--- config.mk ---
export PLATFORM = ihp-sg13g2
export DESIGN_NAME = core_dispatcher
export DESIGN_NICKNAME = d
export VERILOG_FILES = /design/src/rtl/core_dispatcher.sv
export SDC_FILE = /design/constraint.sdc
export NUM_CORES = 1
export LEC_CHECK = 0
export BUFFER_PORTS_ARGS = -buffer_cell sg13g2_buf_2
export CAP_MARGIN = 20
export CORE_UTILIZATION = 62
export CTS_CLUSTER_DIAMETER = 80
export DETAILED_ROUTE_END_ITERATION = 8
export PLACE_DENSITY = 0.83
export SLEW_MARGIN = 25
export SYNTH_ARGS = -nofsm -noshare
export SYNTH_HDL_FRONTEND = slang
export SYNTH_SLANG_ARGS = --single-unit
--- constraint.sdc ---
create_clock -name clk -period 2.8 [get_ports clk]
set_input_delay 0.56 -clock clk [delete_from_list [all_inputs] [get_ports clk]]
set_output_delay 0.56 -clock clk [all_outputs]
set_load 0.005 [all_outputs]
--- src/rtl/core_dispatcher.sv ---
`default_nettype none
// ============================================================================
//  Module   : core_dispatcher
//  Purpose  : Job scheduler in front of an array of matrix cores. Buffers job
//             descriptors in a FIFO, issues each job to a free core using a
//             round-robin grant, tracks per-core busy state from done pulses
//             and counts completed jobs.
//  Ports    : clk, rst_n             - clock, asynchronous active-low reset
//             job_valid/job_data     - job descriptor offer (valid/ready)
//             job_ready              - queue has room this cycle
//             core_start/core_job    - one-hot start pulse and its descriptor
//             core_done              - per-core completion pulses
//             busy                   - per-core ownership of a job
//             fifo_count             - jobs currently queued
//             jobs_done              - wrapping completed-job counter
//             idle                   - queue empty and no core busy
//  Revision : 1.0 - initial release
// ============================================================================
module core_dispatcher #(
    parameter int CORES      = 4,
    parameter int JOB_WIDTH  = 16,
    parameter int FIFO_DEPTH = 4
) (
    input  logic                          clk,
    input  logic                          rst_n,
    input  logic                          job_valid,
    input  logic [JOB_WIDTH-1:0]          job_data,
    output logic                          job_ready,
    output logic [CORES-1:0]              core_start,
    output logic [JOB_WIDTH-1:0]          core_job,
    input  logic [CORES-1:0]              core_done,
    output logic [CORES-1:0]              busy,
    output logic [$clog2(FIFO_DEPTH):0]   fifo_count,
    output logic [15:0]                   jobs_done,
    output logic                          idle
);

    localparam int c_PTR_W = $clog2(FIFO_DEPTH);
    localparam int c_CNT_W = c_PTR_W + 1;
    localparam int c_IDX_W = $clog2(CORES);
    localparam int c_PC_W  = $clog2(CORES + 1);

    localparam logic [c_CNT_W-1:0] c_FULL    = c_CNT_W'(FIFO_DEPTH);
    localparam logic [CORES-1:0]   c_ONE     = CORES'(1);
    localparam logic [c_IDX_W-1:0] c_LAST_RST = c_IDX_W'(CORES - 1);

    // Storage and state
    logic [JOB_WIDTH-1:0] r_mem [FIFO_DEPTH];
    logic [c_PTR_W-1:0]   r_wr_ptr;
    logic [c_PTR_W-1:0]   r_rd_ptr;
    logic [c_CNT_W-1:0]   r_count;
    logic [CORES-1:0]     r_busy;
    logic [CORES-1:0]     r_core_start;
    logic [JOB_WIDTH-1:0] r_core_job;
    logic [15:0]          r_jobs_done;
    logic [c_IDX_W-1:0]   r_last;

    // Combinational decode
    logic                 w_push;
    logic                 w_dispatch;
    logic                 w_grant_found;
    logic [c_IDX_W-1:0]   w_grant_idx;
    logic [c_IDX_W-1:0]   w_cand;
    logic [CORES-1:0]     w_grant_oh;
    logic [CORES-1:0]     w_done_eff;
    logic [c_PC_W-1:0]    w_done_cnt;

    assign job_ready  = (r_count != c_FULL);
    assign idle       = (r_count == '0) && (r_busy == '0);
    assign core_start = r_core_start;
    assign core_job   = r_core_job;
    assign busy       = r_busy;
    assign fifo_count = r_count;
    assign jobs_done  = r_jobs_done;

    assign w_push = job_valid && job_ready;

    // Round-robin search: first free core starting just after the last grant.
    // Only registered busy is used, so a core freed on this edge waits one
    // cycle before it can be granted again.
    always_comb begin
        w_grant_found = 1'b0;
        w_grant_idx   = '0;
        w_cand        = '0;
        for (int k = 1; k <= CORES; k++) begin
            w_cand = c_IDX_W'((int'(r_last) + k) % CORES);
            if (!w_grant_found && !r_busy[w_cand]) begin
                w_grant_found = 1'b1;
                w_grant_idx   = w_cand;
            end
        end
    end

    assign w_dispatch = (r_count != '0) && w_grant_found;
    assign w_grant_oh = w_dispatch ? (c_ONE << w_grant_idx) : '0;

    // Done pulses on cores that do not own a job are discarded.
    assign w_done_eff = core_done & r_busy;

    always_comb begin
        w_done_cnt = '0;
        for (int i = 0; i < CORES; i++) begin
            w_done_cnt = w_done_cnt + c_PC_W'(w_done_eff[i]);
        end
    end

    // Queue storage carries no reset: entries are only read after a push.
    always_ff @(posedge clk) begin
        if (w_push) begin
            r_mem[r_wr_ptr] <= job_data;
        end
    end

    always_ff @(posedge clk or negedge rst_n) begin
        if (!rst_n) begin
            r_wr_ptr     <= '0;
            r_rd_ptr     <= '0;
            r_count      <= '0;
            r_busy       <= '0;
            r_core_start <= '0;
            r_core_job   <= '0;
            r_jobs_done  <= '0;
            r_last       <= c_LAST_RST;
        end else begin
            if (w_push) begin
                r_wr_ptr <= r_wr_ptr + c_PTR_W'(1);
            end
            if (w_dispatch) begin
                r_rd_ptr   <= r_rd_ptr + c_PTR_W'(1);
                r_core_job <= r_mem[r_rd_ptr];
                r_last     <= w_grant_idx;
            end
            case ({w_push, w_dispatch})
                2'b10:   r_count <= r_count + c_CNT_W'(1);
                2'b01:   r_count <= r_count - c_CNT_W'(1);
                default: r_count <= r_count;
            endcase
            // Grant targets a free core and done only affects busy cores,
            // so the two terms never collide on one bit.
            r_busy       <= (r_busy & ~w_done_eff) | w_grant_oh;
            r_core_start <= w_grant_oh;
            r_jobs_done  <= r_jobs_done + 16'(w_done_cnt);
        end
    end

endmodule
`default_nettype wire

Word-level counts from Yosys, hierarchy flattened
Memory sizes are Yosys's and may differ from the RTL's. A register that Yosys moved wholly into a read port is not among the register bits.
Cells that the tools add are included.

storage, ports and cells
  bits in latches = 0
  RAM bits = 64
  flip-flop bits (word level) = 33
  memory bits (read-only) = 0
  memories kept = 1
  input bits = 23
  word-level logic and storage cells = 68

cells by class
  shifts and indexed selects = 1
  muxes and demuxes = 20
  bitwise logic cells = 4
  div/mod/pow operators = 0
  multiply operators = 0
  reduce and logical (&&, ||, !) cells = 16
  add/sub/neg operators = 12
  equal/unequal tests = 3
  order comparisons = 4

memories
  memory  words  width  read ports  clocked after Yosys merged registers in  wr ports  RTL line  text
  r_mem   4      16     1           1                                        1         48        logic [JOB_WIDTH-1:0] r_mem [FIFO_DEPTH];

operator list
  operator                                                                       count
  16-bit by 3-bit adder with 16-bit output                                       1
  2-bit by 3-bit less-than comparator with 1-bit output (second input constant)  4
  1-bit two-way mux                                                              10
  2-bit by 1-bit adder with 2-bit output (second input constant)                 4
  4-bit AND                                                                      2
  1-bit binary-select mux with 2-bit select                                      4
  2-bit two-way mux                                                              4
  1-bit logical AND                                                              6
  1-bit logical NOT                                                              6
  3-bit one-hot mux with 2 select lines                                          1
  2-bit adder (second input constant)                                            2
  4-bit logical NOT                                                              1
  4-bit two-way mux                                                              1
  4-bit NOT                                                                      1
  4-bit OR                                                                       1
  1-bit by 2-bit left shift with 4-bit output (first input constant)             1
  2-bit by 1-bit adder with 3-bit output                                         1
  3-bit by 1-bit adder with 3-bit output                                         1
  3-bit by 1-bit adder with 3-bit output (second input constant)                 1
  3-bit logical NOT                                                              1
  3-bit inequality test (second input constant)                                  1
  3-bit nonzero test                                                             1
  3-bit by 1-bit subtractor with 3-bit output (second input constant)            1
  1-bit by 1-bit adder with 2-bit output                                         1
  3 further kinds                                                                3

Longest topological paths before layout
Gate-level depths: netlist (run 1).

  depth in word-level cells = 15
  depth in mapped cells = 10

Least setup slack after synthesis (run 1)
No wires, ideal clock.

  path type = input to register
  start point = input core_done[2]
  end point = register r_jobs_done[4] (netlist: jobs_done[4])
  cell stages on the path = 7
  data arrival time = 1474 ps
  slack = 1201 ps
  path buffers = 1
  cell sequence = and2_2 > xnor2_1 > xnor2_1 > a221oi_1 > buf_8 > nor2_1 > xor2_1

between the ends
  word-level cells in the longest chain between the ends = 4

ends and longest elaborated chain
  item                                      RTL line  text
  start: declaration                        31        input logic [CORES-1:0] core_done,
  4-bit AND                                 98        assign w_done_eff = core_done & r_busy;
  2-bit by 1-bit adder with 3-bit output    103       w_done_cnt = w_done_cnt + c_PC_W'(w_done_eff[i]);
  3-bit by 1-bit adder with 3-bit output    103
  16-bit by 3-bit adder with 16-bit output  142       r_jobs_done <= r_jobs_done + 16'(w_done_cnt);
  end signal: assignment                    142
  end: declaration                          55        logic [15:0] r_jobs_done;

Every way passes these cells.
A chain may end at the register's enable or synchronous reset.

Worst setup path in the final report (run 1)
  start point = register r_busy[0] (netlist: busy[0])
  end point = register r_jobs_done[7] (netlist: jobs_done[7])

between the ends
  word-level cells in the longest chain between the ends = 5

ends and longest elaborated chain
  item                                      RTL line  text
  start: declaration                        52        logic [CORES-1:0] r_busy;
  start signal: assignment                  140       r_busy <= (r_busy & ~w_done_eff) | w_grant_oh;
  4-bit AND                                 98
  1-bit by 1-bit adder with 2-bit output    103
  2-bit by 1-bit adder with 3-bit output    103
  3-bit by 1-bit adder with 3-bit output    103
  16-bit by 3-bit adder with 16-bit output  142

Every way passes these cells.

==> reports/metrics.cfg, run 1 <==
[status]
status = complete, but fails checks
violations = max-fanout violations

[sta]
drv_fanout = 1
tightest_slew_ns = 0.6233
timing.final.crit_share_pct = 62.91
rsz0062_at_grt = false
finClkSkew_ns = 0.007665
hold_ws_ns = 0.2931
timing.fmax_mhz = 567.7
setup_viol = 0
tns_ns = 0
slew_headroom_pct = 75.14
period_needed_ns = 1.761
hold_violations = 0
finalMaxSlewViolations = 0

[setup_path]
worst_path_largest_cell_delay_ns = 0.53
required_ns = 3.09
cp-end-kind = register
crit_path_end = jobs_done[7]$_DFF_PN0_
r2r_setup_slack_ns = 1.04
critPathLaunch = busy[0]$_DFF_PN0_
start_kind = register
slowest_stage = nand4_1
r2r-end = jobs_done[7]$_DFF_PN0_
timing.rr.start = busy[0]$_DFF_PN0_
path_depth = 6
crit_fanout = 8
r2r_cells = 6
crit_chain = nand2_2, o21ai_1, or2_1, nand4_1, nor3_2, xor2_1
crit_buf_inv = 0
arrival_ns = 2.05
crit_family = simple AND/OR/NAND/NOR gates
worstSetupPathType = register to register

[power]
seq_power_share_pct = 53.4
ir_worst_vdd_v = 0.005813
power_density_mw_per_mm2 = 594.8
p_sw_mw = 1.500
leakagePower_nw = 311.6
pwr-share-clk_pct = 20.3
p_int_mw = 5.205
combPwrFrac_pct = 26.4
p_sw_share_pct = 22.37

[cts]
htree_num_levels = 5
path_clk_slew_ns = 0.03
cts_tree = done
ctsRootBufferMaster = buf_4
numCtsBuffers = 49
hold_buffers = 0
cts_resized = 0
insertion_delay_ns = 0.42
cts_max_path_buffers = 3
clock_sinks = 113
post-cts-setup-buffers = 0

[layout]
fin_nets = 579
diodes = 0
stdcell_count = 569
stdcell_area_mm2 = 0.01127
area_growth_pct = 20.29
final_layout_size_suffix_gt1_share_pct = 22.50

[synth]
synthDistinctLibCells = 33
synth_most_common_cell = dfrbpq_1
yosysSeqAreaShare_pct = 59.07
netlist.area_leader.share_pct = 59.07
synth_warnings = 1
ys_ff_latch = 113
synth_top_area_cell = dfrbpq_1
synthesis.instances = 373
synthesis.area_mm2 = 0.009371
synth_flop_cell = dfrbpq_1
synth_common_cells = 113 x dfrbpq_1, 80 x mux2_1, 16 x mux4_1, 14 x nand2_1, 14 x xnor2_1
synth_area_per_cell_um2 = 25.12
ys_top_cells_by_area = dfrbpq_1 59%, mux2_1 15%, mux4_1 6.5%

[detailed_routing]
wire_per_inst_um = 26.18
routed-wl-metal4_um = 119
metal3WireLength_um = 6563
metal2_length_um = 8211
num_vias = 3247
drc_errors = 0
drtPass1Iterations = 4
drtIter0Drc = 132
routed_via_density = 5.707
drt-total-wl_um = 14890
ant_nets = 0

[place]
dp.cells = 505
dpl.hpwl_um = 10740
gp_congestion = 0.4712
io_buffers = 67
place_area_mm2 = 0.01033

[grt]
use_metal2_pct = 21.52
antenna_found_initial = 0
grt_util_metal3_pct = 12.96
metal4_usage_pct = 0
grt_pass1_vias = 3510
grt_usage_pct = 8.383
grt_max_degree = 17
grt_pass1_wl_um = 23500
grt_overflow = 0
grt.busiest_layer = Metal2

[floorplanning]
start_util_pct = 63.30
std_cell_rows = 32
die_h_um = 157.9
chipWidth_um = 157.9
tapCellCount = 0
die_area_mm2 = 0.02495
io_pins = 68
core_area_mm2 = 0.01481

[flow_run]
maxCapViolCount = 0

[hold_path]
worstHoldPathType = register to register

placed cells by master (no fill, tap or decap), types with 10 or more instances in the layout:
master,n
xnor2_1,14
nand2_1,14
inv_1,24
nand2b_1,10
buf_8,16
xor2_1,13
mux2_1,80
dfrbpq_1,113
buf_4,33
buf_2,67
buf_1,27
tiehi,64
mux4_1,16
cell families (layout without fill, tap and decap cells):
| kind of cell | count (synthesis) | after routing | share of synthesized area, % |
|---|---|---|---|
| flip-flops | 113 | 113 | 59.07 |
| multiplexers | 98 | 98 | 22.42 |
| AND/OR/NAND/NOR | 81 | 81 | 8.442 |
| buffers and inverters | 34 | 167 | 3.698 |
| XOR/XNOR | 27 | 27 | 4.182 |
| AO/OA/AOI/OAI | 19 | 19 | 2.110 |
| other | 1 | 64 | 0.07744 |
sequential cells by signal (all words and copies together), names as in the netlist:
name,count
busy,4
core_job,16
core_start,4
fifo_count,3
jobs_done,16
r_last,2
r_mem,64
r_rd_ptr,2
r_wr_ptr,2
area by class of cell:
type	instances	area (um^2)
multi-input cells	225	3482
tie cells	64	464.5
clock inverters	15	81.65
flip-flops and latches	113	5536
inverters	9	48.99
fillers	552	3533
repair buffers	94	803.8
clock buffers	49	856.4
worst min-delay path by stage:
stage,end,startpoint,cells after the start,slack [ns]
final,jobs_done[14]$_DFF_PN0_,jobs_done[14]$_DFF_PN0_,1,0.29
after global routing,busy[3]$_DFF_PN0_,core_done[3],2,0.27
after CTS,busy[3]$_DFF_PN0_,core_done[3],2,0.28
after detailed placement,jobs_done[14]$_DFF_PN0_,jobs_done[14]$_DFF_PN0_,1,0.28
after global placement,jobs_done[15]$_DFF_PN0_,jobs_done[15]$_DFF_PN0_,1,0.27
after floorplan,jobs_done[15]$_DFF_PN0_,jobs_done[15]$_DFF_PN0_,1,0.26
power by group through the flow:
stage	sequential [mW]	clock, mW	combinational (mW)
CTS	3.59	1.37	1.78
global placement	3.58	0	1.71
detailed placement	3.60	0	1.77
floorplan	3.47	0	1.45
finish	3.58	1.36	1.77
global route	3.65	1.46	1.92
routing by layer:
| metal | up-vias | part of all wire [%] |
|---|---|---|
| Metal1 | 1748 | - |
| Metal3 | 31 | 44 |
| Metal2 | 1468 | 55 |
| Metal4 | 0 | 0.80 |
| Metal5 | - | 0 |
metrics by stage:
step / utilization [%] / setup WS, ns / power, mW
2_1_floorplan: - / 1.201 / 4.920
3_3_place_gp: 69.80 / 0.8478 / 5.292
3_5_place_dp: 69.80 / 0.7703 / 5.370
4_1_cts: 76.14 / 1.049 / 6.736
5_1_grt: 76.14 / 0.8717 / 7.031
6_report: 76.14 / 1.039 / 6.705
Note: power is estimated with default switching activity, not from simulation.
==> inputs of run 2 (changes only) <==
Settings changed: CORE_UTILIZATION 62 to 57, PLACE_DENSITY 0.83 to 0.77.
Clock period 2.8 ns to 1.8 ns, I/O delays scaled along.
==> reports/metrics.cfg, run 2 (same netlist as run 1, synthesis figures left out) <==
[cts]
ctsRootBufferMaster = buf_4
cts_max_path_buffers = 3
post-cts-setup-buffers = 0
insertion_delay_ns = 0.42
path_clk_slew_ns = 0.03
numCtsBuffers = 49
cts_resized = 0
clock_sinks = 113
hold_buffers = 0
cts_tree = done
htree_num_levels = 5

[grt]
grt_pass1_wl_um = 23390
grt_max_degree = 17
grt_usage_pct = 7.773
grt_pass1_vias = 3456
grt_overflow = 0
antenna_found_initial = 0

[layout]
fin_nets = 581
largest-register = r_mem
area_growth_pct = 20.68
final_layout_size_suffix_gt1_share_pct = 23.47
layout_commonest_cell = dfrbpq_1
final_cell_mix = 113 x dfrbpq_1, 80 x mux2_1, 71 x buf_2
fill_cells = 694
largest_register_ffs = 64
diodes = 0

[sta]
setup_viol = 0
timing.final.crit_share_pct = 83.12
finClkSkew_ns = 0.005209
timing.fmax_mhz = 668.4
hold_ws_ns = 0.09494
tns_ns = 0
setup_ws_ns = 0.3038
tightest_slew_ns = 0.4237
drv_fanout = 1
finalMaxSlewViolations = 0
hold_violations = 0
period_needed_ns = 1.496
rsz0062_at_grt = false
slew_headroom_pct = 83.10

[detailed_routing]
wire_per_inst_um = 25.86
metal2_length_um = 8034
drt-total-wl_um = 14770
num_vias = 3286
drtIter0Drc = 166
metal3WireLength_um = 6511
routed_via_density = 5.755
drc_errors = 0
routed.top_layer = Metal4
ant_nets = 0
routed-wl-metal4_um = 220
drtPass1Iterations = 4

[floorplanning]
core_area_mm2 = 0.01593
std_cell_rows = 33
io_pins = 68
start_util_pct = 58.84
tapCellCount = 0
die_h_um = 163.2
die_area_mm2 = 0.02664
chipWidth_um = 163.2

[power]
pwr-share-clk_pct = 20.1
power_density_mw_per_mm2 = 920.3
p_int_mw = 8.116
power_mw = 10.41
leakagePower_nw = 367.9
p_sw_share_pct = 22.02
p_sw_mw = 2.291
combPwrFrac_pct = 26.4
seq_power_share_pct = 53.4
ir_worst_vdd_v = 0.007781

[flow_run]
maxCapViolCount = 0

[hold_path]
hold_path_startpoint = core_done[3]
worstHoldPathType = input port to register

[setup_path]
r2r_setup_slack_ns = 0.30
crit_path_frequent_cell = buf_1
required_ns = 2.09
start_kind = register
crit_buf_inv = 2
slowest_stage = nor2b_1
arrival_ns = 1.78
timing.rr.start = busy[2]$_DFF_PN0_
crit_family = simple AND/OR/NAND/NOR gates
cp-end-kind = register
critPathLaunch = busy[2]$_DFF_PN0_
worst_path_largest_cell_delay_ns = 0.38
crit_chain = buf_1, nand4_1, nor2b_1, buf_1, nand2_1, xnor2_1
worstSetupPathType = register to register
crit_fanout = 8

[place]
dpl.hpwl_um = 10820
gp_congestion = 0.4786
place_ws_ns = 0.1259
io_buffers = 67

[status]
violations = max-fanout violations
status = complete, but fails checks

-- run 2: cell count changes in the layout (fill, tap and decap cells not counted), sizes merged --
cell  change
buf       +2
-- run 2: final cells by class --
class,count,area (um^2),area share (%)
sequential,113,5536,48.95
multi-input combinational,225,3482,30.79
clock buffer,49,856.4,7.573
timing repair buffer,96,840.1,7.428
tie,64,464.5,4.107
clock inverter,15,81.65,0.7220
inverter,9,48.99,0.4332
-- run 2: final timing paths --
check                                           to  cells past startpoint
max                        r_rd_ptr[1]$_DFFE_PN0P_                      6
min                              busy[3]$_DFF_PN0_                      2
max reg2reg                r_rd_ptr[1]$_DFFE_PN0P_                      6
min reg2reg                jobs_done[15]$_DFF_PN0_                      1
max in group asynchronous  r_rd_ptr[1]$_DFFE_PN0P_                      3
min in group asynchronous  jobs_done[15]$_DFF_PN0_                      1
-- run 2: stage by stage --
stage          instance area, um^2  utilization (%)  cells
2_1_floorplan                 9829                -    436
3_3_place_gp                 10370            65.12    507
3_5_place_dp                 10370            65.12    507
4_1_cts                      11310            71.01    571
5_1_grt                      11310            71.01    571
6_report                     11310            71.01    571
-- run 2: layer usage --
| layer | global-route usage (%) | vias up |
|---|---|---|
| Metal5 | 0 | - |
| Metal4 | 0.05171 | 0 |
| Metal3 | 12.06 | 50 |
| Metal2 | 19.84 | 1487 |
| Metal1 | - | 1749 |
-- run 2: worst reg2reg max path, stage delays in order (launching register included) --
cell and delay (ns):
dfrbpq_1 0.21, buf_1 0.13, nand4_1 0.08, nor2b_1 0.38
buf_1 0.33, nand2_1 0.12, xnor2_1 0.12
-- run 2: power groups by stage --
| stage | Sequential [mW] | Combinational [mW] | Clock, mW |
|---|---|---|---|
| CTS | 5.58 | 2.78 | 2.13 |
| detailed placement | 5.60 | 2.77 | 0 |
| global placement | 5.57 | 2.69 | 0 |
| global route | 5.68 | 3.00 | 2.27 |
| finish | 5.56 | 2.75 | 2.10 |
| floorplan | 5.40 | 2.25 | 0 |
==> inputs of run 3 (changes only) <==
Settings changed: CORE_UTILIZATION 57 to 52, PLACE_DENSITY 0.77 to 0.74.
Clock period 1.8 ns to 1.3 ns, I/O delays scaled along.
==> reports/metrics.cfg, run 3 (same netlist as run 1, synthesis figures left out) <==
[status]
status = complete, but fails checks
violations = max-fanout violations, negative setup slack

[floorplanning]
start_util_pct = 52.89
chipWidth_um = 169.2
tapCellCount = 0
io_pins = 68
die_h_um = 169.2
die_area_mm2 = 0.02864
std_cell_rows = 35
core_area_mm2 = 0.01772

[hold_path]
worstHoldPathType = input port to register

[detailed_routing]
routed_via_density = 5.567
drt-total-wl_um = 15530
wire_per_inst_um = 26.05
metal3WireLength_um = 6754
ant_nets = 0
drtPass1Iterations = 4
num_vias = 3318
drc_errors = 0
routed-wl-metal4_um = 91
metal2_length_um = 8681
drtIter0Drc = 134

[setup_path]
crit_fanout = 6
required_ns = 1.04
cp-end-kind = output pin
start_kind = register
arrival_ns = 1.04
worstSetupPathType = register to output pin

[layout]
diodes = 0
stdcell_area_mm2 = 0.01163
largest_register_ffs = 64
final_cell_mix = 110 x dfrbpq_1, 87 x buf_2, 80 x mux2_1
area_growth_pct = 24.09
layout_commonest_cell = dfrbpq_1
final_core_util_pct = 65.63
final_layout_size_suffix_gt1_share_pct = 27.68
largest-register = r_mem
stdcell_count = 596
fin_nets = 606

[cts]
insertion_delay_ns = 0.42
htree_num_levels = 5
clock_sinks = 113
ctsRootBufferMaster = buf_4
numCtsBuffers = 49
cts_tree = done
cts_max_path_buffers = 3
path_clk_slew_ns = 0.04

[sta]
setup_ws_ns = -0.0007997
tightest_slew_ns = 0.2818
drv_fanout = 1
finClkSkew_ns = 0.007594
rsz0062_at_grt = true
finalMaxSlewViolations = 0
slew_headroom_pct = 88.76
timing.final.crit_share_pct = 100.1
hold_violations = 0
timing.fmax_mhz = 768.8
hold_ws_ns = 0.04812
tns_ns = -0.0007997
setup_viol = 1
period_needed_ns = 1.301

[power]
p_int_mw = 11.41
pwr-share-clk_pct = 19.9
power_mw = 14.72
p_sw_share_pct = 22.52
combPwrFrac_pct = 27.9
p_sw_mw = 3.316
seq_power_share_pct = 52.2
ir_worst_vdd_v = 0.04008
leakagePower_nw = 462.7
power_density_mw_per_mm2 = 1266

[grt]
grt_max_degree = 17
grt_overflow = 0
grt_pass1_vias = 3677
grt_pass1_wl_um = 24600
grt_usage_pct = 7.542
antenna_found_initial = 0

[flow_run]
maxCapViolCount = 0

[place]
gp_congestion = 0.4709
dpl.hpwl_um = 11290
place_ws_ns = -0.08605
io_buffers = 67
dp.cells = 530
place_area_mm2 = 0.01058

-- run 3: worst paths after layout --
path / end / slack, ns / cells after the start / from
setup reg to reg: jobs_done[12]$_DFF_PN0_ / 0.01 / 8 / busy[2]$_DFF_PN0_
min in group asynchronous: busy[1]$_DFF_PN0_ / 0.08 / 1 / rst_n
max in group asynchronous: jobs_done[9]$_DFF_PN0_ / 0.68 / 4 / rst_n
hold reg to reg: jobs_done[15]$_DFF_PN0_ / 0.28 / 1 / jobs_done[15]$_DFF_PN0_
setup / recovery: idle / -0.0008 / 4 / fifo_count[2]$_DFFE_PN0P_
hold / removal: busy[1]$_DFF_PN0_ / 0.05 / 3 / core_done[1]
-- run 3: timing repair --
item                       in CTS  in global routing
hold endpoints to repair        1                  0
pin swaps                       2                  4
gates resized for setup        11                 10
hold buffers                    1                  0
setup endpoints to repair      12                 37
setup buffers                   1                  0
-- run 3: power by group through the flow --
stage,clock (mW),sequential (mW),combinational (mW)
final,2.93,7.69,4.10
after global placement,0,7.68,3.94
after global routing,3.17,7.83,4.49
after detailed placement,0,7.73,4.04
after CTS,2.96,7.70,4.13
after floorplan,0,7.48,3.12
-- run 3: critical path, cell delays in order, from the launching register on --
cell and delay (ns):
dfrbpq_2 0.22, nor3_2 0.12, buf_2 0.11, and2_1 0.09
buf_2 0.08
-- run 3: layer usage --
metal   part of all wire [%]  GRT usage, %  vias up
Metal5                     0             0        -
Metal4                  0.59             0        0
Metal3                    43         11.88       21
Metal2                    56         19.06     1495
Metal1                     -             -     1802
-- run 3: layout make-up --
type	instances	area (um^2)
clock buffers	49	856.4
clock inverters	15	81.65
fillers	832	6089
inverters	9	48.99
multi-input cells	225	3536
flip-flops and latches	113	5541
tie cells	64	464.5
repair buffers	121	1100
